`src/rtl/bg_pixel_shifter_pkg.sv`:
```
// Shared PPU background-pipeline constants, state encoding and the fine-X tap helper.
package bg_pixel_shifter_pkg;

    typedef enum logic [1:0] {
        ST_IDLE     = 2'd0,
        ST_PREFETCH = 2'd1,
        ST_ACTIVE   = 2'd2
    } bg_state_e;

    localparam int TILE_W          = 8;
    localparam int PREFETCH_CYCLES = 16;
    localparam int PIX_W           = 2;

    // Bit of the 16-bit shifter that holds the pixel currently on screen.
    function automatic logic [3:0] fine_tap(input logic [2:0] fx);
        return 4'd15 - {1'b0, fx};
    endfunction

endpackage

```
`src/rtl/bg_shift_pair.sv`:
```
// Bitplane shift register pair: two-tile window with byte load, pixel shift and fine-X tap.
module bg_shift_pair
    import bg_pixel_shifter_pkg::*;
(
    input  logic             clk,
    input  logic             rst,
    input  logic             load_pre,
    input  logic             shift,
    input  logic             load_low,
    input  logic [7:0]       pend0,
    input  logic [7:0]       pend1,
    input  logic [2:0]       fine_x,
    output logic [PIX_W-1:0] tap
);

    logic [15:0] sr0;
    logic [15:0] sr1;
    logic [3:0]  tap_idx;

    // Prefetch pushes whole bytes in; active shifts one pixel per clock and
    // refills the low byte on the last pixel of each tile.
    always_ff @(posedge clk or posedge rst) begin
        if (rst) begin
            sr0 <= '0;
            sr1 <= '0;
        end else if (load_pre) begin
            sr0 <= {sr0[7:0], pend0};
            sr1 <= {sr1[7:0], pend1};
        end else if (shift) begin
            if (load_low) begin
                sr0 <= {sr0[14:7], pend0};
                sr1 <= {sr1[14:7], pend1};
            end else begin
                sr0 <= {sr0[14:0], 1'b0};
                sr1 <= {sr1[14:0], 1'b0};
            end
        end
    end

    assign tap_idx = fine_tap(fine_x);
    assign tap     = {sr1[tap_idx], sr0[tap_idx]};

endmodule

```
`src/rtl/bg_pixel_shifter.sv`:
```
// Background pixel shifter: fetches one scanline of tiles and emits 2-bit palette indices.
module bg_pixel_shifter
    import bg_pixel_shifter_pkg::*;
#(
    parameter int TILES_PER_LINE = 32
) (
    input  logic             clk,
    input  logic             rst,
    input  logic             line_start,
    input  logic [7:0]       scanline,
    input  logic [2:0]       fine_x,
    output logic [4:0]       nt_col,
    input  logic [7:0]       nt_tile,
    output logic [7:0]       tile_num,
    output logic [2:0]       yoffset,
    input  logic [7:0]       line0,
    input  logic [7:0]       line1,
    output logic             pixel_valid,
    output logic [PIX_W-1:0] pixel
);

    localparam int ACTIVE_CYCLES = TILE_W * TILES_PER_LINE;
    localparam int CW            = $clog2(ACTIVE_CYCLES);
    localparam logic [CW-1:0] PREFETCH_LAST = CW'(PREFETCH_CYCLES - 1);
    localparam logic [CW-1:0] ACTIVE_LAST   = CW'(ACTIVE_CYCLES - 1);

    bg_state_e        state;
    logic [CW-1:0]    cyc;
    logic [2:0]       sub;
    logic [2:0]       row;
    logic [2:0]       fx;
    logic [4:0]       col;
    logic [7:0]       pend0;
    logic [7:0]       pend1;
    logic             load_pre;
    logic             shift;
    logic             load_low;
    logic [PIX_W-1:0] tap;

    assign sub = cyc[2:0];

    // Active periods fetch two columns ahead; 5-bit wrap makes the last two reuse columns 0 and 1.
    always_comb begin
        col = 5'd0;
        case (state)
            ST_PREFETCH: col = {4'd0, cyc[3]};
            ST_ACTIVE:   col = 5'(cyc >> 3) + 5'd2;
            default:     col = 5'd0;
        endcase
    end

    assign nt_col = col;

    assign load_pre = (state == ST_PREFETCH) && (sub == 3'd7) && !line_start;
    assign shift    = (state == ST_ACTIVE) && !line_start;
    assign load_low = shift && (sub == 3'd7);

    // Sequencer, fetch slots and output register; line_start always restarts.
    always_ff @(posedge clk or posedge rst) begin
        if (rst) begin
            state       <= ST_IDLE;
            cyc         <= '0;
            row         <= '0;
            fx          <= '0;
            tile_num    <= '0;
            yoffset     <= '0;
            pend0       <= '0;
            pend1       <= '0;
            pixel_valid <= 1'b0;
            pixel       <= '0;
        end else if (line_start) begin
            state       <= ST_PREFETCH;
            cyc         <= '0;
            row         <= scanline[2:0];
            fx          <= fine_x;
            pixel_valid <= 1'b0;
            pixel       <= '0;
        end else begin
            pixel_valid <= (state == ST_ACTIVE);
            pixel       <= (state == ST_ACTIVE) ? tap : '0;
            if (state != ST_IDLE) begin
                if (sub == 3'd1) begin
                    tile_num <= nt_tile;
                    yoffset  <= row;
                end
                if (sub == 3'd3) begin
                    pend0 <= line0;
                    pend1 <= line1;
                end
            end
            case (state)
                ST_IDLE: begin
                    cyc <= '0;
                end
                ST_PREFETCH: begin
                    if (cyc == PREFETCH_LAST) begin
                        state <= ST_ACTIVE;
                        cyc   <= '0;
                    end else begin
                        cyc <= cyc + CW'(1);
                    end
                end
                ST_ACTIVE: begin
                    if (cyc == ACTIVE_LAST) begin
                        state <= ST_IDLE;
                        cyc   <= '0;
                    end else begin
                        cyc <= cyc + CW'(1);
                    end
                end
                default: begin
                    state <= ST_IDLE;
                    cyc   <= '0;
                end
            endcase
        end
    end

    bg_shift_pair u_shift_pair (
        .clk      (clk),
        .rst      (rst),
        .load_pre (load_pre),
        .shift    (shift),
        .load_low (load_low),
        .pend0    (pend0),
        .pend1    (pend1),
        .fine_x   (fx),
        .tap      (tap)
    );

endmodule
```
`config.mk`:
```
export PLATFORM = ihp-sg13g2
export DESIGN_NAME = bg_pixel_shifter
export DESIGN_NICKNAME = d
export VERILOG_FILES = /design/src/rtl/bg_pixel_shifter_pkg.sv /design/src/rtl/bg_shift_pair.sv /design/src/rtl/bg_pixel_shifter.sv
export SDC_FILE = /design/constraint.sdc
export NUM_CORES = 1
export LEC_CHECK = 0
export BUFFER_PORTS_ARGS = -buffer_cell sg13g2_buf_2
export CAP_MARGIN = 0
export CORE_AREA = 20 20 135 138
export CTS_CLUSTER_SIZE = 7
export DETAILED_ROUTE_END_ITERATION = 10
export DIE_AREA = 0 0 155 158
export PLACE_DENSITY_LB_ADDON = 0.05
export SLEW_MARGIN = 20
export SYNTH_ARGS = -nofsm -noshare
export SYNTH_HDL_FRONTEND = slang
export SYNTH_SLANG_ARGS = --single-unit
```
`constraint.sdc`:
```
create_clock -name clk -period 4 [get_ports clk]
set_clock_uncertainty 0.15 [all_clocks]
set_input_delay 1 -clock clk [delete_from_list [all_inputs] [get_ports clk]]
set_output_delay 1 -clock clk [all_outputs]
set_load 0.03 [all_outputs]
```
==> metrics.csv, run 1 <==
stage,metric,value,unit
synth,syn_inst,257,
finish,layout_commonest_cell,mux2_1,
synth,synth_seq_area_share,59.4,%
setup_path,cp_slowest_cell,nor4_2,
grt,grt-busiest-layer,Metal2,
clocking,clk_latency,0.33,ns
clocking,cts_tree,built,
timing,fin_ws,1.60,ns
finish,area_growth_syn_to_layout,14.4,%
place,place_ws,1.19,ns
clocking,post_cts_resized,0,
timing,fmax,0.416,GHz
grt,grt_max_degree,17,
timing,setup_tns,0,ns
clocking,post-cts-setup-buffers,0,
synth,syn_nets,295,
floorplan,coreArea,13000,um2
synth,synth_warnings,1,
power_and_ir_drop,p_per_area,254,nW/um2
drt,vias_per_cell,6.15,
synth,synth_area_leaders,"dfrbpq_1 (59%), mux2_1 (23%), mux4_1 (2.4%)",
setup_path,path_cells,"buf_2, buf_1, buf_1, nor4_2, buf_1, mux2_1",
power_and_ir_drop,power_switching_share,15.9,%
power_and_ir_drop,seqPwrFrac,65.1,%
grt,grt_use_metal4,0,%
floorplan,std_cell_rows,30,
drt,first_pass_iters,4,
timing,hold_viol,0,
floorplan,floorplan.initialDensity,49.4,%
power_and_ir_drop,power.switching,0.298,mW
power_and_ir_drop,peakVddDrop,0.00399,V
timing,min_period,2.40,ns
synth,syn_avg_cell_area,25.0,um2
setup_path,path_max_fanout,8,
finish,final.fill_count,647,
grt,first_global_vias,2400,
floorplan,nWellTaps,0,
grt,overflow,0,
synth,yosys.area.top_type_share,59.4,%
floorplan,die-area,24500,um2
setup_path,slowest_delay,0.53,ns
clocking,cts_buffer_depth,2,
grt,grt_use_metal3,9.69,%
timing,relSlewSlack,77.0,%
power_and_ir_drop,p_comb_share,8.4,%
synth,synth_cell_type_count,28,
grt,grt_usage,5.71,%
clocking,clk_pin_slew,0.03,ns
setup_path,worstSetupStartpointType,input port,
floorplan,ioPinCount,57,
timing,period_share,60.1,%
finish,drive_gt1_share,22.9,%
clocking,cts_buffers,17,
clocking,root_buffer,buf_4,
synth,ys_seq_elements,78,
setup_path,worstPathRequired,4.06,ns
setup_path,arrival,2.47,ns
timing,finalMaxSlewViolations,0,
drt,ant_nets,0,
grt,antenna_found_initial,0,
clocking,cts.htree.levels,4,
run_status,failed_checks,fanout limit,
timing,drv_fanout,1,
finish,nets,378,
finish,layout_common_cells,"mux2_1 (83), dfrbpq_1 (78), buf_2 (51), buf_1 (25), buf_8 (16)",
setup_path,critical_path_class,in2reg,
place,hpwl,7220,um
min_path,min_path_cells,2,
setup_path,cp-end-kind,register,
drt,wirelength,9520,um
clocking,cts_hold_buf,0,
timing,tightest_slew,0.577,ns
run_status,status,finished with violations,
drt,dr_total_vias,2090,
power_and_ir_drop,intPower,1.57,mW
finish,diodes,0,
power_and_ir_drop,clkPwrFrac,26.5,%
floorplan,fp.dieH,158,um
clocking,clock_sinks,78,
drt,wl_per_cell,28.0,um
drt,drc,0,
min_path,hold_class,reg2reg,
place,gp_congestion,0.498,
place,portBuffers,51,
setup_path,cpMostUsedCell,buf_1,
power_and_ir_drop,leakagePower,403,nW
grt,gr-usage-metal2,13.6,%
grt,grt_pass1_wl,15400,um
timing,rsz0062_at_grt,false,
floorplan,die_w,155,um
timing,setup_viol,0,
drt,drtIter0Drc,80,
setup_path,r2r_cells,6,
synth,yosys.area.top_type,dfrbpq_1,
job,maxCapViolations,0,
synth,synth.cell_area,6430,um2
critical path, delay by kind of cell:
family                 cells  cell delay [ns]
buffers and inverters      4             0.73
and+or+nand+nor            1             0.53
muxes                      1             0.21
final cells by class:
class / count / area, um2 / share of cell area (%)
clock buffers: 17 / 392 / 5.33
clock inverters: 2 / 10.9 / 0.148
inverters: 6 / 34.5 / 0.468
multi-input cells: 161 / 2460 / 33.4
flip-flops and latches: 78 / 3820 / 51.9
repair buffers: 76 / 644 / 8.75
through the flow:
stage | total power [mW] | hold WS (ns) | std cells | util [%] | instance area (um2)
after floorplan | 1.33 | 0.112 | 257 | - | 6430
after global placement | 1.39 | 0.128 | 321 | 53.5 | 6960
after detailed placement | 1.39 | 0.128 | 321 | 53.5 | 6960
after CTS | 1.89 | 0.135 | 340 | 56.6 | 7360
after global routing | 1.94 | 0.162 | 340 | 56.6 | 7360
final | 1.87 | 0.133 | 340 | 56.6 | 7360
per-layer routing:
| metal | vias to the layer above | share of wire (%) | wire length [um] |
|---|---|---|---|
| Metal4 | 0 | 0.38 | 36 |
| Metal1 | 1146 | - | - |
| Metal3 | 8 | 48 | 4570 |
| Metal2 | 936 | 52 | 4910 |
| Metal5 | - | 0 | 0 |
flip-flops by register name, summed over array words and instances (netlist names):
name / count
pend0: 8
pixel: 2
u_shift_pair.sr0: 16
fx: 3
row: 3
state: 2
tile_num: 8
pixel_valid: 1
yoffset: 3
u_shift_pair.sr1: 16
pend1: 8
cyc: 8
kinds of logic after synthesis:
kind of cell	count (synthesis)	synth area share, %
multiplexers	93	27.6
flip-flops	78	59.4
XOR/XNOR	9	2.03
AO/OA/AOI/OAI	15	2.28
buffers and inverters	18	2.40
AND/OR/NAND/NOR	44	6.23
path summary, 6_finish.rpt:
check,end,slack (ns),from
worst max-delay path,pend0[3],1.60,line_start
worst min-delay path,u_shift_pair.sr1[0],0.13,pend1[0]
worst max register to register,u_shift_pair.sr0[6],2.21,cyc[2]
worst min register to register,u_shift_pair.sr1[0],0.13,pend1[0]
max in group asynchronous,pend0[7],2.15,rst
min in group asynchronous,yoffset[2],0.84,rst
cell usage after synthesis:
library cell  number
a21o_1             2
a21oi_1            4
a22oi_1            2
and4_1             1
buf_1              5
buf_2              5
buf_4              1
buf_8              1
dfrbpq_1          78
inv_1              5
inv_2              1
mux2_1            83
mux2_2             6
mux4_1             4
nand2_1            9
nand2b_1           7
nand3_1            2
nand3b_1           1
nand4_1            1
nor2_1            13
nor2b_1            3
nor3_2             2
nor4_1             2
nor4_2             1
o21ai_1            7
or2_1              2
xnor2_1            4
xor2_1             5
power groups by stage:
stage	registers [mW]	clock network (mW)	logic, mW
detailed placement	1.23	0	0.158
global route	1.23	0.540	0.170
CTS	1.22	0.511	0.160
global placement	1.23	0	0.157
finish	1.22	0.496	0.157
floorplan	1.25	0	0.0856
(Power assumes the default switching activity.)
==> inputs of run 2 (changes only) <==
- clock period: 4 -> 2.3 ns (I/O delays scaled with it)
==> metrics.csv, run 2 (same netlist as run 1, synthesis figures left out) <==
stage,metric,value,unit,change
power_and_ir_drop,peakVddDrop,0.00651,V,+63%
timing,fmax,0.564,GHz,
floorplan,floorplan.initialDensity,49.4,%,unchanged
power_and_ir_drop,seqPwrFrac,65.1,%,about the same
finish,layout_commonest_cell,mux2_1,,
power_and_ir_drop,intPower,2.74,mW,+74%
floorplan,nWellTaps,0,,unchanged
clocking,cts_tree,built,,
drt,drtIter0Drc,72,,-10%
clocking,post-cts-setup-buffers,0,,unchanged
finish,drive_gt1_share,24.3,%,+1.3 points
run_status,status,finished with violations,,
finish,fin_util,57.0,%,+0.42 points
run_status,failed_checks,fanout limit,,
grt,grt_pass1_wl,15500,um,+0.23%
drt,wl_metal2,5110,um,+3.9%
timing,drv_fanout,1,,unchanged
min_path,hold_class,reg2reg,,
power_and_ir_drop,p_per_area,440,nW/um2,+73%
grt,grt_max_degree,17,,unchanged
timing,min_period,1.77,ns,
place,post-place-cells,327,,+1.9%
finish,diodes,0,,unchanged
finish,reg_top3,"u_shift_pair.sr0 (16), u_shift_pair.sr1 (16)",,
floorplan,std_cell_rows,30,,unchanged
job,maxCapViolations,0,,unchanged
grt,overflow,0,,unchanged
setup_path,crit_family,flip-flops,,
power_and_ir_drop,leakagePower,399,nW,-0.88%
timing,finalMaxSlewViolations,0,,unchanged
timing,hold_viol,0,,unchanged
setup_path,cp-end-kind,output port,,
power_and_ir_drop,clkPwrFrac,26.5,%,about the same
setup_path,cp-startpoint,cyc[4],,
timing,rsz0062_at_grt,false,,
drt,top_layer,Metal4,,
timing,setup_tns,0,ns,unchanged
setup_path,path_max_fanout,8,,unchanged
setup_path,path_cells,"nand3_1, xor2_1, nor2_1, buf_2",,
setup_path,arrival,1.05,ns,-1.42 ns
place,portBuffers,51,,unchanged
drt,drc,0,,unchanged
clocking,cts_buffer_depth,2,,unchanged
drt,first_pass_iters,4,,unchanged
drt,vias_per_cell,6.04,,-1.7%
clocking,root_buffer,buf_4,,
timing,setup_viol,0,,unchanged
setup_path,worstPathRequired,1.57,ns,-2.49 ns
grt,grt_usage,5.78,%,+0.070 points
power_and_ir_drop,p_comb_share,8.5,%,about the same
place,hpwl,7360,um,+1.9%
setup_path,rr_startpoint,cyc[2],,
setup_path,worstSetupStartpointType,register,,
drt,wl_per_cell,28.0,um,about the same
drt,ant_nets,0,,unchanged
setup_path,critical_path_class,reg2out,,
floorplan,ioPinCount,57,,unchanged
floorplan,die-area,24500,um2,unchanged
finish,nets,384,,+1.6%
floorplan,coreArea,13000,um2,unchanged
timing,relSlewSlack,89.4,%,+12 points
drt,metal4_length,42,um,+17%
clocking,post_cts_resized,0,,unchanged
clocking,cts_buffers,17,,unchanged
floorplan,fp.dieH,158,um,unchanged
place,gp_congestion,0.498,,-0.16%
min_path,hold_start,pend0[0],,
timing,period_share,77.1,%,
power_and_ir_drop,power_switching_share,16.0,%,+0.045 points
clocking,clk_latency,0.33,ns,about the same
clocking,cts.htree.levels,4,,unchanged
clocking,clock_sinks,78,,unchanged
grt,first_global_vias,2369,,-1.3%
clocking,cts_hold_buf,0,,unchanged
setup_path,cp_slowest_cell,dfrbpq_1,,
clocking,clk_pin_slew,0.03,ns,about the same
timing,tightest_slew,0.265,ns,-0.312 ns
finish,area_growth_syn_to_layout,15.3,%,
drt,wl_metal3,4550,um,-0.48%
finish,fin_cells,346,,+1.8%
setup_path,slowest_delay,0.26,ns,-0.27 ns
finish,layout_common_cells,"mux2_1 (83), dfrbpq_1 (78), buf_2 (57), buf_1 (25), buf_8 (16)",,
floorplan,die_w,155,um,unchanged
setup_path,path_buf_inv,1,,-3
power_and_ir_drop,power.switching,0.520,mW,+75%
drt,wirelength,9700,um,+1.9%
timing,fin_hold_ws,0.134,ns,+0.000875 ns
grt,antenna_found_initial,0,,unchanged
drt,dr_total_vias,2090,,unchanged
==> run 2: changes by cell type in the layout (fill, tap and decap cells not counted), sizes merged <==
cell and delta:
buf +6
==> run 2: stage by stage <==
step | power (mW) | setup WS [ns] | cell area, um2
6_report | 3.26 | 0.528 | 7410
3_5_place_dp | 2.42 | 0.473 | 7010
3_3_place_gp | 2.41 | 0.471 | 7010
5_1_grt | 3.37 | 0.400 | 7410
2_1_floorplan | 2.32 | 0.0126 | 6430
4_1_cts | 3.29 | 0.509 | 7410
==> run 2: layer usage <==
metal / vias up / GRT usage (%)
Metal5: - / 0
Metal4: 0 / 0
Metal3: 4 / 9.56
Metal2: 925 / 14.1
Metal1: 1161 / -
==> run 2: final cells by class <==
class / count / area, um2
fill: 664 / 5600
clock buffer: 17 / 392
sequential: 78 / 3820
multi-input combinational: 161 / 2460
clock inverter: 2 / 10.9
timing repair buffer: 82 / 699
inverter: 6 / 34.5
==> run 2: power groups by stage <==
stage / clock network (mW) / registers [mW] / logic (mW)
6_report: 0.862 / 2.12 / 0.276
5_1_grt: 0.938 / 2.14 / 0.299
4_1_cts: 0.887 / 2.12 / 0.281
3_5_place_dp: 0 / 2.14 / 0.279
3_3_place_gp: 0 / 2.14 / 0.275
2_1_floorplan: 0 / 2.17 / 0.149
==> run 2: final timing paths <==
kind	end	slack [ns]	cells after the start
hold reg to reg	u_shift_pair.sr0[0]	0.13	2
setup reg to reg	u_shift_pair.sr0[6]	0.72	5
min in group asynchronous	cyc[7]	0.43	2
hold / removal	u_shift_pair.sr0[0]	0.13	2
max in group asynchronous	pend1[2]	1.10	4
setup / recovery	nt_col[4]	0.53	4
==> run 2: tightest hold or removal path: stages (launching register included) <==
cell      delay, ns
dfrbpq_1       0.18
nand2_1        0.04
o21ai_1        0.04
==> inputs of run 3 (changes only) <==
- clock period: 2.3 -> 1.78 ns (I/O delays scaled with it)
==> metrics.csv, run 3 (same netlist as run 1, synthesis figures left out) <==
stage,metric,value,unit,change
grt,grt_pass1_wl,15300,um,-0.88%
run_status,status,finished with violations,,
clocking,cts_buffers,17,,unchanged
timing,drv_fanout,1,,unchanged
timing,rsz0062_at_grt,false,,
setup_path,worstSetupStartpointType,register,,
finish,layout_commonest_cell,mux2_1,,
clocking,clk_latency,0.33,ns,about the same
setup_path,arrival,1.06,ns,about the same
grt,first_global_vias,2379,,+0.42%
grt,grt_max_degree,17,,unchanged
drt,first_pass_iters,2,,-2
drt,wl_per_cell,27.2,um,-3.1%
min_path,min_to,u_shift_pair.sr1[0],,
drt,ant_nets,0,,unchanged
place,portBuffers,51,,unchanged
timing,setup_tns,0,ns,unchanged
drt,dr_total_vias,2112,,+1.1%
clocking,cts.htree.levels,4,,unchanged
setup_path,r2r_slack,0.22,ns,-0.50 ns
grt,grt_usage,5.73,%,-0.054 points
setup_path,worstPathRequired,1.18,ns,-0.39 ns
timing,setup_viol,0,,unchanged
clocking,cts_buffer_depth,2,,unchanged
power_and_ir_drop,peakVddDrop,0.00446,V,-32%
grt,antenna_found_initial,0,,unchanged
power_and_ir_drop,power,4.21,mW,+29%
timing,hold_viol,0,,unchanged
setup_path,critical_path_class,reg2out,,
finish,reg_top3,"u_shift_pair.sr0 (16), u_shift_pair.sr1 (16)",,
drt,drtIter0Drc,53,,-26%
clocking,clk_pin_slew,0.03,ns,about the same
floorplan,fp.dieH,158,um,unchanged
min_path,hold_class,reg2reg,,
setup_path,rr_startpoint,cyc[2],,
finish,layout_common_cells,"mux2_1 (83), dfrbpq_1 (78), buf_2 (57), buf_1 (23), buf_8 (18)",,
min_path,hold_start,pend1[0],,
setup_path,r2r_cells,5,,unchanged
timing,relSlewSlack,89.7,%,+0.31 points
floorplan,floorplan.initialDensity,49.4,%,unchanged
setup_path,path_buf_inv,1,,unchanged
floorplan,die-area,24500,um2,unchanged
job,maxCapViolations,0,,unchanged
min_path,min_path_cells,2,,unchanged
setup_path,crit_family,flip-flops,,
timing,finalMaxSlewViolations,0,,unchanged
drt,drc,0,,unchanged
power_and_ir_drop,leakagePower,394,nW,-1.4%
clocking,root_buffer,buf_4,,
finish,nets,386,,+0.52%
floorplan,std_cell_rows,30,,unchanged
finish,area_growth_syn_to_layout,16.2,%,
power_and_ir_drop,p_per_area,563,nW/um2,+28%
clocking,post_cts_resized,0,,unchanged
setup_path,cp_slowest_cell,dfrbpq_1,,
setup_path,path_max_fanout,8,,unchanged
timing,min_period,1.65,ns,
clocking,clock_sinks,78,,unchanged
grt,overflow,0,,unchanged
clocking,cts_hold_buf,0,,unchanged
finish,drive_gt1_share,25.6,%,+1.3 points
finish,diodes,0,,unchanged
place,gp_congestion,0.501,,+0.66%
timing,tightest_slew,0.257,ns,-0.00777 ns
clocking,cts_tree,built,,
clocking,post-cts-setup-buffers,0,,unchanged
run_status,failed_checks,fanout limit,,
timing,fmax,0.605,GHz,
floorplan,ioPinCount,57,,unchanged
floorplan,coreArea,13000,um2,unchanged
timing,period_share,92.8,%,
floorplan,nWellTaps,0,,unchanged
floorplan,die_w,155,um,unchanged
setup_path,cp-end-kind,output port,,
setup_path,r2r-end,u_shift_pair.sr0[1],,
drt,vias_per_cell,6.07,,+0.47%
setup_path,slowest_delay,0.26,ns,about the same
place,hpwl,7270,um,-1.3%
setup_path,path_cells,"nand3_1, xor2_1, nor2_1, buf_2",,
finish,final.fill_count,672,,+1.2%
drt,wirelength,9460,um,-2.5%
-- run 3: per-layer routing --
layer / GRT usage, % / vias to the layer above / share of wire, % / routed length (um)
Metal1: - / 1161 / - / -
Metal3: 9.56 / 8 / 47 / 4440
Metal5: 0 / - / 0 / 0
Metal4: 0 / 0 / 0.23 / 22
Metal2: 13.9 / 943 / 53 / 4990
-- run 3: cell type report --
cell class | instances | area (um2) | area share, %
clock buffer | 17 | 392 | 5.24
clock inverter | 2 | 10.9 | 0.146
inverter | 6 | 36.3 | 0.485
multi-input combinational | 161 | 2460 | 32.9
sequential | 78 | 3820 | 51.1
timing repair buffer | 84 | 760 | 10.2
-- run 3: stage by stage --
| step | instance area (um2) | setup slack, ns | utilization (%) | instances | hold WS, ns |
|---|---|---|---|---|---|
| after floorplan | 6430 | 0.243 | - | 257 | 0.112 |
| after global placement | 7070 | 0.224 | 54.4 | 329 | 0.130 |
| after detailed placement | 7070 | 0.202 | 54.4 | 329 | 0.133 |
| after CTS | 7480 | 0.122 | 57.5 | 348 | 0.137 |
| after global routing | 7480 | 0.0446 | 57.5 | 348 | 0.124 |
| final | 7480 | 0.127 | 57.5 | 348 | 0.142 |
-- run 3: worst max path at each step --
stage | startpoint | to | slack [ns] | cells past startpoint
after floorplan | line_start | pend0[0] | 0.24 | 4
after global placement | line_start | u_shift_pair.sr0[13] | 0.22 | 5
after detailed placement | cyc[2] | u_shift_pair.sr0[3] | 0.20 | 5
after CTS | cyc[4] | nt_col[4] | 0.12 | 4
after global routing | cyc[4] | nt_col[4] | 0.04 | 4
final | cyc[4] | nt_col[4] | 0.13 | 4
-- run 3: power by group --
group / internal [mW] / switching [mW]
clock network: 0.679 / 0.429
logic: 0.206 / 0.154
registers: 2.66 / 0.0849
total: 3.54 / 0.668
-- run 3: worst reg2reg max path, stage by stage, from the launching register on --
cell      delay, ns
dfrbpq_1       0.24
nand3_1        0.24
o21ai_1        0.14
nor2b_1        0.18
buf_1          0.27
mux2_1         0.22
